## config.mk

```make
export PLATFORM = asap7
export DESIGN_NAME = fetch_unit
export DESIGN_NICKNAME = d
export VERILOG_FILES = /design/src/rtl/fetch_unit.sv
export SDC_FILE = /design/constraint.sdc
export NUM_CORES = 1
export LEC_CHECK = 0
export BUFFER_PORTS_ARGS = -buffer_cell BUFx3_ASAP7_75t_R
export CORE_UTILIZATION = 40
export CORNER = BC
export CTS_CLUSTER_SIZE = 40
export DETAILED_ROUTE_END_ITERATION = 12
export PLACE_DENSITY_LB_ADDON = 0.05
export SLEW_MARGIN = 25
export SYNTH_ARGS = -nofsm -noshare
export SYNTH_HDL_FRONTEND = slang
export SYNTH_SLANG_ARGS = --single-unit
```

## constraint.sdc

```tcl
# times in ps, capacitances in fF
create_clock -name clk -period 540 [get_ports clk]
set_clock_uncertainty 5 [all_clocks]
set_input_delay 54 -clock clk [delete_from_list [all_inputs] [get_ports clk]]
set_output_delay 54 -clock clk [all_outputs]
set_load 2 [all_outputs]
```

## src/rtl/fetch_unit.sv

```systemverilog
// Instruction fetch stage: owns the PC, issues credit-limited word reads to imem,
// tags them in order and buffers returned words toward decode; redirects flush.
module fetch_unit #(
   parameter logic [31:0] RESET_PC   = 32'h0000_0000,
   parameter int unsigned FIFO_DEPTH = 2,
   parameter int unsigned MAX_OUTST  = 2
) (
   input  logic        clk,
   input  logic        rst,
   input  logic        fetch_en,
   output logic        imem_req_valid,
   input  logic        imem_req_ready,
   output logic [31:0] imem_req_addr,
   input  logic        imem_rsp_valid,
   input  logic [31:0] imem_rsp_data,
   input  logic        redirect_valid,
   input  logic [31:0] redirect_pc,
   output logic        id_valid,
   input  logic        id_ready,
   output logic [31:0] instr,
   output logic [31:0] id_pc
);
   localparam int unsigned PTR_W = (FIFO_DEPTH > 1) ? $clog2(FIFO_DEPTH) : 1;
   localparam int unsigned CNT_W = $clog2(FIFO_DEPTH + 1);
   localparam int unsigned TAG_W = (MAX_OUTST > 1) ? $clog2(MAX_OUTST) : 1;
   localparam int unsigned OST_W = $clog2(MAX_OUTST + 1);
   localparam int unsigned SUM_W = CNT_W + OST_W;

   localparam logic STATE_BOOT = 1'b0;
   localparam logic STATE_RUN  = 1'b1;

   logic              state_q, state_d;
   logic [31:0]       pc_q, pc_d;
   logic [CNT_W-1:0]  count_q, count_d;
   logic [OST_W-1:0]  outst_q, outst_d;
   logic [OST_W-1:0]  drop_q, drop_d;
   logic [PTR_W-1:0]  wr_ptr_q, wr_ptr_d;
   logic [PTR_W-1:0]  rd_ptr_q, rd_ptr_d;
   logic [TAG_W-1:0]  tag_wr_ptr_q, tag_wr_ptr_d;
   logic [TAG_W-1:0]  tag_rd_ptr_q, tag_rd_ptr_d;
   logic [31:0]       last_instr_q, last_instr_d;
   logic [31:0]       last_pc_q, last_pc_d;

   logic [31:0]       fifo_instr_q [FIFO_DEPTH];
   logic [31:0]       fifo_pc_q    [FIFO_DEPTH];
   logic [31:0]       tag_q        [MAX_OUTST];

   logic              run_c;
   logic              req_fire_c;
   logic              rsp_drop_c;
   logic              push_c;
   logic              pop_c;
   logic              unused_pc_lsb;

   assign unused_pc_lsb = ^redirect_pc[1:0];

   // Next-state, handshake and output logic
   always_comb begin
      state_d      = state_q;
      pc_d         = pc_q;
      count_d      = count_q;
      drop_d       = drop_q;
      wr_ptr_d     = wr_ptr_q;
      rd_ptr_d     = rd_ptr_q;
      tag_wr_ptr_d = tag_wr_ptr_q;
      tag_rd_ptr_d = tag_rd_ptr_q;

      case (state_q)
         STATE_BOOT: state_d = STATE_RUN;
         default:    state_d = STATE_RUN;
      endcase

      run_c = (state_q == STATE_RUN);
      // Credit rule: every outstanding request already owns a buffer slot
      imem_req_valid = run_c && fetch_en && !redirect_valid
                    && (outst_q < OST_W'(MAX_OUTST))
                    && ((SUM_W'(outst_q) + SUM_W'(count_q)) < SUM_W'(FIFO_DEPTH));
      imem_req_addr  = pc_q;
      req_fire_c     = imem_req_valid && imem_req_ready;

      id_valid = (count_q != '0);
      instr    = id_valid ? fifo_instr_q[rd_ptr_q] : last_instr_q;
      id_pc    = id_valid ? fifo_pc_q[rd_ptr_q]    : last_pc_q;
      last_instr_d = instr;
      last_pc_d    = id_pc;

      rsp_drop_c = imem_rsp_valid && (drop_q != '0);
      push_c     = imem_rsp_valid && !rsp_drop_c && !redirect_valid;
      pop_c      = id_valid && id_ready && !redirect_valid;

      outst_d = outst_q + OST_W'(req_fire_c) - OST_W'(imem_rsp_valid);

      if (req_fire_c) begin
         tag_wr_ptr_d = (tag_wr_ptr_q == TAG_W'(MAX_OUTST - 1)) ? '0 : tag_wr_ptr_q + TAG_W'(1);
      end
      if (imem_rsp_valid) begin
         tag_rd_ptr_d = (tag_rd_ptr_q == TAG_W'(MAX_OUTST - 1)) ? '0 : tag_rd_ptr_q + TAG_W'(1);
      end

      if (redirect_valid) begin
         pc_d     = {redirect_pc[31:2], 2'b00};
         count_d  = '0;
         wr_ptr_d = '0;
         rd_ptr_d = '0;
         // Every request still in flight belongs to the abandoned path
         drop_d   = outst_d;
      end else begin
         if (req_fire_c) pc_d = pc_q + 32'd4;
         if (rsp_drop_c) drop_d = drop_q - OST_W'(1);
         if (push_c) wr_ptr_d = wr_ptr_q + PTR_W'(1);
         if (pop_c) rd_ptr_d = rd_ptr_q + PTR_W'(1);
         count_d = count_q + CNT_W'(push_c) - CNT_W'(pop_c);
      end
   end

   always_ff @(posedge clk or posedge rst) begin
      if (rst) begin
         state_q      <= STATE_BOOT;
         pc_q         <= RESET_PC;
         count_q      <= '0;
         outst_q      <= '0;
         drop_q       <= '0;
         wr_ptr_q     <= '0;
         rd_ptr_q     <= '0;
         tag_wr_ptr_q <= '0;
         tag_rd_ptr_q <= '0;
         last_instr_q <= '0;
         last_pc_q    <= '0;
      end else begin
         state_q      <= state_d;
         pc_q         <= pc_d;
         count_q      <= count_d;
         outst_q      <= outst_d;
         drop_q       <= drop_d;
         wr_ptr_q     <= wr_ptr_d;
         rd_ptr_q     <= rd_ptr_d;
         tag_wr_ptr_q <= tag_wr_ptr_d;
         tag_rd_ptr_q <= tag_rd_ptr_d;
         last_instr_q <= last_instr_d;
         last_pc_q    <= last_pc_d;
      end
   end

   // Buffer and request-tag storage
   always_ff @(posedge clk or posedge rst) begin
      if (rst) begin
         for (int unsigned i = 0; i < FIFO_DEPTH; i++) begin
            fifo_instr_q[i] <= '0;
            fifo_pc_q[i]    <= '0;
         end
         for (int unsigned i = 0; i < MAX_OUTST; i++) begin
            tag_q[i] <= '0;
         end
      end else begin
         if (push_c) begin
            fifo_instr_q[wr_ptr_q] <= imem_rsp_data;
            fifo_pc_q[wr_ptr_q]    <= tag_q[tag_rd_ptr_q];
         end
         if (req_fire_c) begin
            tag_q[tag_wr_ptr_q] <= pc_q;
         end
      end
   end

   a_rsp_without_req: assert property (@(posedge clk) disable iff (rst)
      imem_rsp_valid |-> (outst_q != '0));

endmodule

```

## asap7_excerpts/config.mk

```make
# From asap7/config.mk (excerpt)
# A value set with ?= is a default, which the design's own settings replace.
export DONT_USE_CELLS          = *x1p*_ASAP7* *xp*_ASAP7*
export DONT_USE_CELLS          += SDF* ICG*
export IO_PLACER_H             ?= M4
export IO_PLACER_V             ?= M5
export MIN_ROUTING_LAYER       ?= M2
export MIN_CLK_ROUTING_LAYER   ?= M4
export MAX_ROUTING_LAYER       ?= M7
```

## asap7_excerpts/tech.lef

```lef
# From asap7/lef/asap7_tech_1x_201209.lef (excerpt)
LAYER M2
  TYPE ROUTING ;
  DIRECTION HORIZONTAL ;
  WIDTH 0.018 ;
  PITCH 0.045 0.036 ;
END M2
LAYER M3
  TYPE ROUTING ;
  DIRECTION VERTICAL ;
  PITCH 0.036 ;
  WIDTH 0.018 ;
END M3
LAYER M4
  TYPE ROUTING ;
  DIRECTION HORIZONTAL ;
  PITCH 0.048 ;
  WIDTH 0.024 ;
END M4
LAYER M5
  TYPE ROUTING ;
  DIRECTION VERTICAL ;
  PITCH 0.048 ;
  WIDTH 0.024 ;
END M5
LAYER M6
  TYPE ROUTING ;
  DIRECTION HORIZONTAL ;
  PITCH 0.064 ;
  WIDTH 0.032 ;
END M6
LAYER M7
  TYPE ROUTING ;
  DIRECTION VERTICAL ;
  PITCH 0.064 ;
  WIDTH 0.032 ;
  TYPE ROUTING ;
  DIRECTION VERTICAL ;
END M7
# From asap7/lef/asap7sc7p5t_28_R_1x_220121a.lef (excerpt)
SITE asap7sc7p5t
  CLASS CORE ;
  SIZE 0.054 BY 0.270 ;
END asap7sc7p5t
```

## asap7_excerpts/setRC.tcl

```tcl
# From asap7/setRC.tcl (excerpt)
# kohm/um and fF/um, for estimates until the routed wires are extracted.
set_layer_rc -layer M2 -resistance 4.62311E-02 -capacitance 1.84542E-01
set_layer_rc -layer M3 -resistance 3.63251E-02 -capacitance 1.53955E-01
set_layer_rc -layer M4 -resistance 2.03083E-02 -capacitance 1.89434E-01
set_layer_rc -layer M5 -resistance 1.93005E-02 -capacitance 1.71593E-01
set_layer_rc -layer M6 -resistance 1.18619E-02 -capacitance 1.76146E-01
set_layer_rc -layer M7 -resistance 1.25311E-02 -capacitance 1.47030E-01
set_wire_rc -signal -resistance 3.23151E-02 -capacitance 1.73323E-01
set_wire_rc -clock -resistance 5.13971E-02 -capacitance 1.44549E-01
```

## asap7_excerpts/cells.lib

```liberty
/* Excerpt of the cell library that the flow read, with its values unchanged. It holds, for a
   selection of cell families, the type with the most total area after synthesis (run 1). It also
   covers part of the worst setup path after synthesis (run 1). Some of that path's arcs have their
   delay table, with only the index points near the path's slews and loads. Of an arc's conditions,
   only those that set its delay on the path are kept. All files have the units and conditions of
   the first. Other cells, attributes and tables are omitted. */
/* asap7/lib/NLDM/asap7sc7p5t_INVBUF_RVT_FF_nldm_220122.lib.gz */
library (asap7sc7p5t_INVBUF_RVT_FF_nldm_211120) {
  delay_model : table_lookup;
  capacitive_load_unit (1,ff);
  leakage_power_unit : "1pW";
  time_unit : "1ps";
  voltage_unit : "1V";
  nom_temperature : 0;
  nom_voltage : 0.77;
  operating_conditions (PVT_0P77V_0C) {
    process : 1;
    temperature : 0;
    voltage : 0.77;
  }
  lu_table_template (delay_template_7x7_x1) {
    variable_1 : input_net_transition;
    variable_2 : total_output_net_capacitance;
  }
  cell (BUFx2_ASAP7_75t_R) {
    area : 0.0729;
    pin (Y) {
      direction : output;
      function : "A";
      timing () {
        related_pin : "A";
        timing_sense : positive_unate;
        timing_type : combinational;
        cell_fall (delay_template_7x7_x1) {
          index_1 ("5, 10, 20, 40");
          index_2 ("1.44, 2.88, 5.76, 11.52");
          values ( \
            "13.3951, 15.6055, 19.421, 26.363", \
            "15.033, 17.2451, 21.0313, 27.9712", \
            "18.1586, 20.3794, 24.1683, 31.066", \
            "22.9131, 25.2633, 29.1814, 36.1697" \
          );
        }
      }
    }
    pin (A) {
      direction : input;
      capacitance : 0.577042;
    }
  }
  cell (INVx1_ASAP7_75t_R) {
    area : 0.04374;
    pin (Y) {
      direction : output;
      function : "!A";
      timing () {
        related_pin : "A";
        timing_sense : negative_unate;
        timing_type : combinational;
        cell_rise (delay_template_7x7_x1) {
          index_1 ("5, 10, 20, 40");
          index_2 ("5.76, 11.52, 23.04");
          values ( \
            "18.4988, 33.611, 63.8098", \
            "20.1878, 35.2695, 65.3812", \
            "23.6779, 38.7117, 68.7532", \
            "30.6086, 45.8807, 76.0423" \
          );
        }
      }
    }
    pin (A) {
      direction : input;
      capacitance : 0.683716;
    }
  }
}
/* asap7/lib/NLDM/asap7sc7p5t_OA_RVT_FF_nldm_211120.lib.gz */
library (asap7sc7p5t_OA_RVT_FF_nldm_211120) {
  lu_table_template (delay_template_7x7_x1) {
    variable_1 : input_net_transition;
    variable_2 : total_output_net_capacitance;
  }
  cell (OA21x2_ASAP7_75t_R) {
    area : 0.10206;
    leakage_power () {
      value : 118.393;
    }
    pin (Y) {
      direction : output;
      function : "(A1 * B) + (A2 * B)";
      timing () {
        related_pin : "B";
        timing_sense : positive_unate;
        timing_type : combinational;
        when : "(A1 * !A2)";
        cell_rise (delay_template_7x7_x1) {
          index_1 ("10, 20");
          index_2 ("1.44, 2.88");
          values ( \
            "17.1387, 19.688", \
            "18.9316, 21.4773" \
          );
        }
      }
    }
    pin (A1) {
      direction : input;
      capacitance : 0.618357;
    }
    pin (A2) {
      direction : input;
      capacitance : 0.64849;
    }
    pin (B) {
      direction : input;
      capacitance : 0.636321;
    }
  }
}
/* asap7/lib/NLDM/asap7sc7p5t_SIMPLE_RVT_FF_nldm_211120.lib.gz */
library (asap7sc7p5t_SIMPLE_RVT_FF_nldm_250407) {
  lu_table_template (delay_template_7x7) {
    variable_1 : input_net_transition;
    variable_2 : total_output_net_capacitance;
  }
  cell (AND4x1_ASAP7_75t_R) {
    area : 0.10206;
    pin (Y) {
      direction : output;
      function : "(A * B * C * D)";
      timing () {
        related_pin : "D";
        timing_sense : positive_unate;
        timing_type : combinational;
        cell_rise (delay_template_7x7) {
          index_1 ("20, 40");
          index_2 ("2.88, 5.76, 11.52");
          values ( \
            "30.894, 39.2961, 54.8279", \
            "32.4811, 40.9674, 56.5559" \
          );
        }
      }
    }
    pin (A) {
      direction : input;
      capacitance : 0.65759;
    }
    pin (B) {
      direction : input;
      capacitance : 0.613859;
    }
    pin (C) {
      direction : input;
      capacitance : 0.612111;
    }
    pin (D) {
      direction : input;
      capacitance : 0.630056;
    }
  }
  cell (NAND2x1_ASAP7_75t_R) {
    area : 0.08748;
    cell_leakage_power : 73.0228;
    leakage_power () {
      value : 73.0228;
    }
    pin (Y) {
      direction : output;
      function : "(!A) + (!B)";
      timing () {
        related_pin : "B";
        timing_sense : negative_unate;
        timing_type : combinational;
        cell_rise (delay_template_7x7) {
          index_1 ("10, 20, 40, 80");
          index_2 ("0.72, 1.44");
          values ( \
            "7.80387, 9.91639", \
            "10.0462, 12.84", \
            "13.3297, 16.99", \
            "18.2496, 23.0692" \
          );
        }
        cell_fall (delay_template_7x7) {
          index_1 ("20, 40");
          index_2 ("0.72, 1.44");
          values ( \
            "7.52647, 9.95867", \
            "9.01385, 12.2779" \
          );
        }
      }
    }
    pin (A) {
      direction : input;
      capacitance : 1.07898;
    }
    pin (B) {
      direction : input;
      capacitance : 1.08055;
    }
  }
}
/* asap7/lib/NLDM/asap7sc7p5t_SEQ_RVT_FF_nldm_220123.lib */
library (asap7sc7p5t_SEQ_RVT_FF_nldm_220123) {
  cell (DFFASRHQNx1_ASAP7_75t_R) {
    area : 0.37908;
    leakage_power () {
      value : 190.671;
    }
    pin (QN) {
      direction : output;
      function : "IQN";
    }
    pin (CLK) {
      direction : input;
      capacitance : 0.503152;
    }
    pin (D) {
      direction : input;
      capacitance : 0.623429;
    }
    pin (RESETN) {
      direction : input;
      capacitance : 0.802909;
    }
    pin (SETN) {
      direction : input;
      capacitance : 1.16446;
    }
    ff (IQN,IQNN) {
      clear : "!SETN";
      clocked_on : "CLK";
      next_state : "!D";
      preset : "!RESETN";
    }
  }
}
```

# --- Word level (Yosys, flattened, before mapping) ---
# Cells that the tools add are included.
word_totals:
  inputBits: 71
  memories: 0
  latch_bits: 0
  register_bits: 299
  out_inout_bits: 98
  mem_bits_rw: 0
  romBits: 0
  elab_cells: 89
op_classes:
  addsub: 11
  bitwise: 4
  mul: 0
  div_mod_pow: 0
  n_eq_ne: 0
  n_shift: 0
  n_lt_le_gt_ge: 8
  reduce_logical: 20
  mux: 29
op_table:
  columns: ["cell", "count"]
  rows:
  - ["$mux 32", 15]
  - ["$bwmux 64", 3]
  - ["$demux 32 s1", 2]
  - ["$add 32x3->32 const B", 1]
  - ["$logic_and 1x1->1", 12]
  - ["$reduce_bool 2->1", 6]
  - ["$ge 2x2->1 const B", 4]
  - ["$not 1->2", 4]
  - ["$mux 1", 6]
  - ["$mux 2", 3]
  - ["$add 1x1->1 const B", 4]
  - ["$add 2x1->2", 2]
  - ["$lt 2x1->1 const B", 2]
  - ["$sub 2x1->2", 2]
  - ["$add 2x2->3", 1]
  - ["$lt 3x2->1 const B", 1]
  - ["$logic_not 1->1", 2]
  - ["$lt 2x2->1 const B", 1]
  - ["$sub 2x1->2 const B", 1]

# --- Longest topological paths before layout ---
# Gate-level depths: netlist (run 1).
depth:
  word_depth: 8
  mapped_depth: 8
  depth_no_buf: 5

# --- Worst setup path before layout (run 1) ---
# OpenSTA, ideal clock, no wires.
synth_timing:
  path_type: "input port to flip-flop"
  startpoint: "in redirect_valid"
  endpoint: "reg fifo_instr_q[38] (netlist bit)"
  n_path_buf: 3
  cell_stages: 8
  required_ps: 520.3
  setup_time_ps: 14.7
  setup_slack_ps: 300.1
  arrival_ps: 220.2
  path_cell_list: "BUFx2 INVx1 AND4x1 NAND2x1 BUFx2 BUFx2 NAND2x1 OA21x2"
synth_via:
  elab_chain_len: 2
synth_rtl:
  columns: ["element", "line", "source"]
  rows:
  - ["start: declaration", "16", "input logic redirect_valid,"]
  - ["$logic_not 1->1", "88", "push_c = imem_rsp_valid && !rsp_drop_c && !redirect_valid;"]
  - ["$logic_and 1x1->1", "88", null]
  - ["end signal: indexed assignment", "156", "fifo_instr_q[wr_ptr_q] <= imem_rsp_data;"]
  - ["end: declaration", "44", "logic [31:0] fifo_instr_q [FIFO_DEPTH];"]
# No other way between the ends.
# A chain may end at the register's enable or synchronous reset.

# --- Worst setup path after layout (run 1) ---
layout_timing:
  startpoint: "reg count_q[0]"
  endpoint: "out id_pc[12]"
layout_via:
  elab_chain_len: 2
layout_rtl:
  columns: ["element", "line", "source"]
  rows:
  - ["start: declaration", "34", "logic [CNT_W-1:0] count_q, count_d;"]
  - ["start signal: assignment", "132", "count_q <= count_d;"]
  - ["$reduce_bool 2->1", "81", "id_valid = (count_q != '0);"]
  - ["$mux 32", "83", "id_pc = id_valid ? fifo_pc_q[rd_ptr_q] : last_pc_q;"]
  - ["end: declaration", "21", "output logic [31:0] id_pc"]
# No other way between the ends.

# --- The excerpt's cells in the synthesized netlist (run 1) ---
synth_cells_by_type:
  columns: ["cell", "count", "area_um2"]
  rows:
  - ["DFFASRHQNx1", 289, 109.554]
  - ["OA21x2", 157, 16.023]
  - ["NAND2x1", 158, 13.822]
  - ["INVx1", 196, 8.573]
  - ["BUFx2", 97, 7.071]
  - ["AND4x1", 9, 0.919]
  - ["types not in the excerpt (28)", 486, 47.195]
  - ["all cells", 1392, 203.158]

# --- Worst setup path after synthesis (run 1), arc by arc ---
# OpenSTA, ideal clock, no wires.
synth_path_start:
  path_type: "input port to flip-flop"
  input_arrival_ps: 54.0
synth_path_arcs:
  columns: ["cell", "arc", "edge_in_out", "input_slew_ps", "fanout", "load_fF", "arc_delay_ps", "t_out_ps"]
  rows:
  - ["BUFx2", "A to Y", "fall to fall", 0.0, 6, 4.13, 15.6, 69.6]
  - ["INVx1", "A to Y", "fall to rise", 13.4, 10, 5.84, 21.6, 91.2]
  - ["AND4x1", "D to Y", "rise to rise", 36.7, 5, 3.99, 35.5, 126.7]
  - ["NAND2x1", "B to Y", "rise to fall", 29.6, 2, 1.15, 9.9, 136.7]
  - ["BUFx2", "A to Y", "fall to fall", 13.1, 10, 8.29, 25.0, 161.7]
  - ["BUFx2", "A to Y", "fall to fall", 23.4, 10, 10.81, 31.1, 192.8]
  - ["NAND2x1", "B to Y", "fall to rise", 29.6, 1, 0.64, 11.3, 204.0]
  - ["OA21x2", "B to Y", "rise to rise", 12.9, 1, 0.62, 16.2, 220.2]
synth_capture:
  arrival_ps: 220.2
  required_ps: 520.3
  setup_slack_ps: 300.1

==> out/results.txt, run 1 <==
Synth area leaders = DFFASRHQNx1 54%, OA21x2 7.9%, NAND2x1 6.8%
Period utilisation layout = 71.3%
Root Buffer = BUFx8
First-pass GRT wire length = 6840 um
Layout overhead on the synthesized area = 18.2%
Share of cells above drive strength 1 = 29.7%
Status = completed
Placed Cells = 1930
Most common cell after layout, fill and taps aside = TIEHIx1
Worst Hold Class = in -> reg
Iteration-0 DRC Markers = 312
Seq pwr share = 44.4%
Overflow after GRT = 0
Slew Limit Fails = 0
RSZ-0062 raised after global routing = no
Net Sw Frac = 32.3%
CP Depth = 6
Worst r2r src = outst_q[0]
Comb pwr share = 38.1%
Worst Setup Path Type = reg -> out
Die Area = 602 um^2
# rows = 83
Synthesized area per cell = 0.146 um^2
Die H = 24.5 um
Vias in the first global route = 12600
Final Setup Violations = 0
Final Hold Fails = 0
Clk network pwr share = 17.5%
Worst path slowest cell = DFFASRHQNx1
Min Tclk post-route = 385 ps
# clock sinks = 289
Synth area leader = DFFASRHQNx1
Synthesis-stage register bit count = 289
Crit path launch = count_q[0]
Critical path endpoint category = output port
Post-DRT Antenna Nets = 0
Final RePlAce weighted congestion = 0.524
Least-Margin Pin Slew = 207 ps
Filler cells = 2666
Inserted Clock Buffers = 17
Fmax = 2.60 GHz
Detailed Route WL = 4380 um
Crit path DAT = 326 ps
R2R depth = 5
Cells after Synth = 1392
Commonest non-fill, non-tap cells in the layout = 290 x TIEHIx1, 289 x DFFASRHQNx1, 195 x INVx1
Crit-path max cell delay = 54 ps
Multi-input logic area = 77.5 um^2
Mapped Area = 203 um^2
Diode count = 0
Sw Pwr = 0.00113 W
Setup Buffers After CTS = 0
CTS tree = done
Register area = 110 um^2
Cell Pwr Density = 14500 nW/um^2
Register area share after synthesis = 53.9%
PortBufs = 164
Deepest clock path buffer count = 3
Slew Limit Headroom = 35.4%
Pwr Total = 0.00349 W
Max-cap violations = 0
Hold-critical path depth = 3
H-tree depth reported by CTS = 1
Worst hold start = redirect_pc[8]
Crit path max-delay family = buffers and inverters
All-layer global routing usage = 8.64%
Cell variety after synth = 34
Setup_tns = 0 ps
Synth warn = 1
Setup WS pre-CTS = 194 ps
Non-filler cells, final = 2005
Critical path fanouts, max = 48
Latest clock arrival within the worst-skew pair = 66 ps
Crit-path cells = AND2x2 -> INVx1 -> BUFx3 -> OA211x2 -> AO21x1 -> BUFx3
Final Net Count = 1903
Maximum VDD drop = 4.48 mV
Drt wl/cell = 2.19 um
P_leak = 114 nW
Pint = 0.00236 W
Primary FF master, synth = DFFASRHQNx1
Top-area cell type share of the netlist area = 53.9%
Via density = 7.01
Bufs and invs on worst path = 3
Clock-pin transition on the worst setup and hold timing paths = 14 ps
Initial Util = 40.4%
HPWL after detailed placement = 2750 um
Total core area = 503 um^2
Startpoint Class = register
Share of flip-flops with an asynchronous set or reset = 100%
Total number of vias = 14100
Initial DRT Pass Iterations = 4
Most frequent cell on the critical path = BUFx3
# IOs = 169
Largest net degree at the start of global routing = 163
Die W = 24.5 um
Placed cell areas = 230 um^2
Final worst slack = 155 ps
DRC viols = 0
Req. time, crit path = 481 ps
Final Cell Area = 240 um^2
-- cells by family (layout without fill, tap and decap cells) --
| group | count (synthesis) | after routing | share of synthesized area (%) |
|---|---|---|---|
| xor gates and xnor gates | 6 | 6 | 0.474 |
| other | 2 | 292 | 0.0431 |
| AOI/OAI and AO/OA | 412 | 412 | 20.6 |
| and+or+nand+nor | 386 | 386 | 17.0 |
| DFF | 289 | 289 | 53.9 |
| buffers and inverters | 297 | 454 | 7.94 |
-- Yosys cell counts (2+ instances only) --
cell,count
AND2x2,40
AND3x1,7
AND4x1,9
AND5x1,5
AO21x1,154
AO221x1,5
AO222x2,3
AO22x1,8
AO32x1,11
AOI21x1,2
BUFx2,97
BUFx6f,2
DFFASRHQNx1,289
INVx1,196
NAND2x1,158
NOR2x1,52
NOR3x1,3
OA211x2,67
OA21x2,157
OAI21x1,3
OR2x2,8
OR3x1,88
OR3x2,2
OR4x1,10
OR5x1,2
XNOR2x2,6
-- per-layer routing --
metal | GRT usage, % | up-vias | routed length (um)
M1 | - | 5161 | -
M2 | 23.5 | 8153 | 1990
M3 | 15.8 | 643 | 1960
M4 | 1.95 | 97 | 326
M5 | 1.43 | 0 | 105
M6 | 0 | 0 | 0
M7 | 0 | - | 0
-- area by class of cell --
class	instances	share of cell area, %
multi-input combinational	804	32.3
sequential	289	45.6
tie	292	5.32
inverter	196	3.60
clock buffer	24	2.63
clock inverter	2	0.0729
tap	166	2.02
timing repair buffer	232	8.48
-- through the flow --
| step | utilization [%] | hold slack [ps] |
|---|---|---|
| finish | 47.7 | 5.12 |
| global route | 47.7 | 1.49 |
| CTS | 47.5 | 1.56 |
| detailed placement | 45.6 | 33.6 |
| global placement | 45.6 | 33.5 |
| floorplan | - | 36.9 |
-- state kept, by name, summed over array words and instances (netlist names) --
signal	count
fifo_instr_q	64
fifo_pc_q	60
tag_q	60
last_instr_q	32
last_pc_q	32
imem_req_addr	30
count_q	2
drop_q	2
outst_q	2
rd_ptr_q	1
run_c	1
tag_rd_ptr_q	1
tag_wr_ptr_q	1
wr_ptr_q	1
-- worst paths after layout --
check	to	slack (ps)
worst max-delay path	id_pc[12]	155
worst min-delay path	imem_req_addr[8]	5
worst max register to register	tag_q[19]	225
worst min register to register	last_pc_q[0]	34
max in group asynchronous	last_pc_q[22]	357
min in group asynchronous	fifo_instr_q[36]	14
-- power by group through the flow --
| stage | clock network, W | logic (W) | registers, W |
|---|---|---|---|
| global placement | 0 | 0.00131 | 0.00157 |
| global route | 0.000644 | 0.00140 | 0.00157 |
| detailed placement | 0 | 0.00132 | 0.00157 |
| floorplan | 0 | 0.00106 | 0.00154 |
| finish | 0.000611 | 0.00133 | 0.00155 |
| CTS | 0.000622 | 0.00133 | 0.00155 |
-- timing repair --
action	CTS	global route
setup endpoints to repair	0	0
hold buffers	44	3
endpoints found under the hold margin	44	27
resized for setup	0	0
-- worst reg2reg max path, stage delays in order (launching register included) --
cell	delay (ps)
DFFASRHQNx1	57
OR2x2	28
NAND3x1	12
BUFx3	41
NOR2x1	120
OA21x2	46
Note: power is estimated with default switching activity, not from simulation.
==> run 2: changes to the inputs <==
==> constraint.sdc (replaced) <==
# times in ps, capacitances in fF
create_clock -name clk -period 320 [get_ports clk]
set_clock_uncertainty 5 [all_clocks]
set_input_delay 32 -clock clk [delete_from_list [all_inputs] [get_ports clk]]
set_output_delay 32 -clock clk [all_outputs]
set_load 2 [all_outputs]
==> run 2 against run 1 <==
Critical endpoint is now id_pc[23]; register-to-register slack got worse by 170 ps; routed wire length increased by 3.7%; die area unchanged; sequential power increased by 68%; final cell count increased by 7.3%; combinational power increased by 80%.
==> out/results.txt, run 2 (same netlist as run 1, synthesis figures left out) <==
P_leak = 122 nW
Share of cells above drive strength 1 = 34.9%
H-tree depth reported by CTS = 1
Initial Util = 40.4%
Latest clock arrival within the worst-skew pair = 69 ps
Largest net degree at the start of global routing = 66
Period utilisation layout = 93.5%
Crit path DAT = 262 ps
Deepest clock path buffer count = 3
Comb pwr share = 39.2%
Iteration-0 DRC Markers = 241
Via density = 6.82
Biggest regs = fifo_instr_q x64, fifo_pc_q x60, tag_q x60
Total core area = 503 um^2
Total number of vias = 14700
Worst hold slack = 1.69 ps
Max FFs per register = 64
Final Core Density = 49.9%
# rows = 83
Startpoint Class = register
Initial DRT Pass Iterations = 4
CTS tree = done
HPWL after detailed placement = 2890 um
Die Area = 602 um^2
Sw Pwr = 0.00195 W
Grt peak-use layer = M2
Final Hold Fails = 0
M3 global-route usage = 16.4%
Overflow after GRT = 0
M4 WL post-DR = 347 um
Slew Limit Fails = 0
Die W = 24.5 um
Root Buffer = BUFx8
Final Net Count = 2046
Non-filler cells, final = 2151
Clk network pwr share = 18.1%
Req. time, crit path = 283 ps
Min Tclk post-route = 299 ps
Worst Hold Class = in -> reg
Max-cap violations = 0
Die H = 24.5 um
Worst Setup Path Type = reg -> out
Biggest register = fifo_instr_q
First-pass GRT wire length = 7060 um
Drt wl/cell = 2.11 um
Fmax = 3.34 GHz
Gates resized, CTS repair = 0
Layout overhead on the synthesized area = 23.6%
Placed Cells = 1944
All-layer global routing usage = 8.91%
Net Sw Frac = 32.0%
# IOs = 169
Detailed Route WL = 4550 um
Status = completed
Diode count = 0
Routed wl M3 = 2010 um
Critical path fanouts, max = 40
Maximum VDD drop = 7.64 mV
Clock-pin transition on the worst setup and hold timing paths = 15 ps
Setup_tns = 0 ps
Seq pwr share = 42.7%
Inserted Clock Buffers = 18
PortBufs = 164
Final RePlAce weighted congestion = 0.533
Vias in the first global route = 13200
Cell Pwr Density = 24200 nW/um^2
RSZ-0062 raised after global routing = no
M4 global-route usage = 1.81%
Pint = 0.00413 W
Final Setup Violations = 0
Commonest non-fill, non-tap cells in the layout = 290 x TIEHIx1, 289 x DFFASRHQNx1, 195 x INVx1
M2 Resource Use GR = 24.2%
Critical path endpoint category = output port
Slew Limit Headroom = 44.3%
# clock sinks = 289
Wire length on M2 = 2070 um
DRC viols = 0
Post-DRT Antenna Nets = 0
Most common cell after layout, fill and taps aside = TIEHIx1
Least-Margin Pin Slew = 178 ps
[run 2: changes by cell type in the layout (fill, tap and decap cells not counted)]
cell / delta
BUFx2: +130
BUFx3: +12
BUFx6f: +4
BUFx12: -1
BUFx8: +1
INVx4: +1
INVx5: -1
[run 2: power by group through the flow]
stage,sequential [W],combinational (W),clock [W]
global route,0.00263,0.00251,0.00115
CTS,0.00260,0.00239,0.00112
detailed placement,0.00263,0.00225,0
floorplan,0.00260,0.00178,0
finish,0.00260,0.00239,0.00110
global placement,0.00263,0.00224,0
[run 2: critical path: stages (launching register included)]
cell	delay (ps)
DFFASRHQNx1	42
AND2x2	19
INVx1	8
BUFx3	29
OA211x2	49
AO21x1	19
BUFx3	16
[run 2: per-layer routing]
metal / up-vias / share of wire, %
M6: 0 / 0
M3: 725 / 44
M7: - / 0
M5: 0 / 2.5
M1: 5450 / -
M2: 8403 / 46
M4: 100 / 7.6
[run 2: cell type report]
| cell class | instances | area, um^2 |
|---|---|---|
| clock buffers | 28 | 7.04 |
| clock inverters | 2 | 0.160 |
| fillers | 2754 | 252 |
| inverters | 196 | 8.65 |
| multi-input cells | 804 | 77.5 |
| flip-flops and latches | 289 | 110 |
| well taps | 166 | 4.84 |
| tie cells | 292 | 12.8 |
| repair buffers | 374 | 30.7 |
[run 2: worst paths after layout]
check,from,end,slack (ps),cells after the start
max in group asynchronous,rst,imem_req_addr[24],193,6
min in group asynchronous,rst,imem_req_addr[31],6,5
setup / recovery,count_q[0],id_pc[23],21,6
hold / removal,redirect_pc[30],imem_req_addr[30],2,4
hold reg to reg,last_pc_q[0],last_pc_q[0],34,1
setup reg to reg,count_q[1],tag_q[50],51,7
[run 2: stage by stage]
| step | instance area, um^2 | setup WS (ps) | total power [W] |
|---|---|---|---|
| 4_1_cts | 251 | 2.90 | 0.00611 |
| 6_report | 251 | 20.9 | 0.00608 |
| 5_1_grt | 251 | 6.26 | 0.00630 |
| 3_3_place_gp | 231 | 76.2 | 0.00487 |
| 3_5_place_dp | 231 | 75.1 | 0.00488 |
| 2_1_floorplan | 216 | 11.2 | 0.00439 |
[run 2: repair_timing]
item	CTS	global route
setup buffers	0	2
endpoints found under the hold margin	147	4
hold buffers	171	4
setup endpoints to repair	0	34
==> run 3: changes to the inputs <==
--- a/config.mk
+++ b/config.mk
@@ -10,7 +10,7 @@
 export CORNER = BC
 export CTS_CLUSTER_SIZE = 40
 export DETAILED_ROUTE_END_ITERATION = 12
-export PLACE_DENSITY_LB_ADDON = 0.05
+export PLACE_DENSITY = 0.61
 export SLEW_MARGIN = 25
 export SYNTH_ARGS = -nofsm -noshare
 export SYNTH_HDL_FRONTEND = slang
==> run 3 against run 2 <==
Worst setup slack lost 12 ps; sequential power is essentially flat; hold slack gained 0.37 ps.
==> out/results.txt, run 3 (same netlist as run 1, synthesis figures left out) <==
Status = completed
Drt wl/cell = 2.10 um
Worst Setup Path Type = reg -> out
Iteration-0 DRC Markers = 349
H-tree depth reported by CTS = 1
Worst Hold Class = in -> reg
Req. time, crit path = 283 ps
Root Buffer = BUFx8
Max FFs per register = 64
Period utilisation layout = 97.2%
# clock sinks = 289
Worst r2r src = count_q[1]
Fmax = 3.21 GHz
Wire length on M2 = 1880 um
P_leak = 122 nW
Latest clock arrival within the worst-skew pair = 66 ps
Crit-path cells = AND2x2 -> BUFx3 -> AO21x1 -> BUFx3
Initial DRT Pass Iterations = 4
Clock-pin transition on the worst setup and hold timing paths = 16 ps
Critical path endpoint category = output port
Commonest non-fill, non-tap cells in the layout = 290 x TIEHIx1, 289 x DFFASRHQNx1, 195 x INVx1
Top Layer Used = M5
Pwr Total = 0.00605 W
Layout overhead on the synthesized area = 23.6%
Final Net Count = 2051
PortBufs = 164
Least-Margin Pin Slew = 177 ps
Final RePlAce weighted congestion = 0.528
RSZ-0062 raised after global routing = no
Bufs and invs on worst path = 2
Total core area = 503 um^2
Slew Limit Headroom = 44.6%
Deepest clock path buffer count = 3
First-pass GRT wire length = 7110 um
Most frequent cell on the critical path = BUFx3
Final Setup Violations = 0
Startpoint Class = register
M4 WL post-DR = 396 um
All-layer global routing usage = 8.88%
Largest net degree at the start of global routing = 75
Final Cell Area = 251 um^2
Die W = 24.5 um
Via density = 6.87
Detailed Route WL = 4530 um
Min Tclk post-route = 311 ps
Final Hold Fails = 0
Post-DRT Antenna Nets = 0
# rows = 83
Crit path max-delay family = buffers and inverters
Setup_tns = 0 ps
Crit path launch = count_q[1]
Die H = 24.5 um
Inserted Clock Buffers = 17
Initial Util = 40.4%
Crit-path max cell delay = 51 ps
Worst path slowest cell = DFFASRHQNx1
CTS tree = done
Die Area = 602 um^2
Slew Limit Fails = 0
Biggest regs = fifo_instr_q x64, fifo_pc_q x60, tag_q x60
Cell Pwr Density = 24100 nW/um^2
Overflow after GRT = 0
Max-cap violations = 0
Maximum VDD drop = 7.61 mV
Vias in the first global route = 13500
Biggest register = fifo_instr_q
Diode count = 0
Most common cell after layout, fill and taps aside = TIEHIx1
DRC viols = 0
HPWL after detailed placement = 2850 um
Worst hold start = redirect_pc[29]
Placed cell areas = 231 um^2
Share of cells above drive strength 1 = 35.0%
Crit path DAT = 274 ps
Total number of vias = 14800
Routed wl M3 = 2140 um
Filler cells = 2644
Critical path fanouts, max = 64
# IOs = 169
==> run 3: cell count changes in the layout (fill, tap and decap cells not counted) <==
cell	delta
BUFx2	+8
BUFx12	+2
INVx4	-1
BUFx3	+2
BUFx6f	-4
BUFx16f	-2
==> run 3: metrics by stage <==
step	utilization [%]	std cells	hold slack (ps)	setup WS, ps
after detailed placement	45.8	1940	34.0	80.3
final	49.9	2156	2.07	8.82
after global routing	49.9	2156	-0.00325	0.00916
after global placement	45.8	1940	33.5	79.9
after floorplan	-	1682	29.3	11.2
after CTS	49.7	2142	0.0579	7.86
==> run 3: path summary, 6_finish.rpt <==
check / end / slack (ps) / cells past startpoint
worst max register to register: imem_req_addr[22] / 53 / 7
worst min-delay path: imem_req_addr[29] / 2 / 4
max in group asynchronous: last_instr_q[25] / 219 / 6
min in group asynchronous: tag_q[35] / 3 / 5
worst min register to register: last_pc_q[0] / 34 / 1
worst max-delay path: id_pc[15] / 9 / 4
==> run 3: area by class of cell <==
| cell class | count | area [um^2] | share of cell area, % |
|---|---|---|---|
| flip-flops and latches | 289 | 110 | 43.6 |
| multi-input cells | 804 | 77.5 | 30.9 |
| repair buffers | 380 | 31.0 | 12.3 |
| tie cells | 292 | 12.8 | 5.09 |
| inverters | 196 | 8.65 | 3.44 |
| clock buffers | 28 | 6.77 | 2.69 |
| well taps | 166 | 4.84 | 1.93 |
| clock inverters | 1 | 0.0729 | 0.0290 |
==> run 3: timing repair <==
action	4_1_cts	5_1_grt
endpoints found under the setup margin	0	27
hold buffers	173	9
resized for setup	0	1
setup buffers	0	5
endpoints found under the hold margin	138	9
==> run 3: per-layer routing <==
layer / GRT usage, % / up-vias
M1: - / 5460
M2: 22.7 / 8425
M3: 17.3 / 808
M4: 1.93 / 109
M5: 1.68 / 0
M6: 0 / 0
M7: 0 / -
==> run 3: power by group <==
group	switching, W	leakage (nW)	internal [W]	total [W]
combinational	0.00113	81.5	0.00128	0.00240
sequential	0.000345	34.0	0.00224	0.00259
clock	0.000476	6.62	0.000584	0.00106
total	0.00195	122	0.00411	0.00605
==> run 3: worst reg2reg max path, stage by stage (launching register included) <==
cell and delay [ps]:
DFFASRHQNx1 51, BUFx3 19, AND4x1 27, AND3x1 30, BUFx3 40, AND5x1 51
AO221x1 19, BUFx2 13
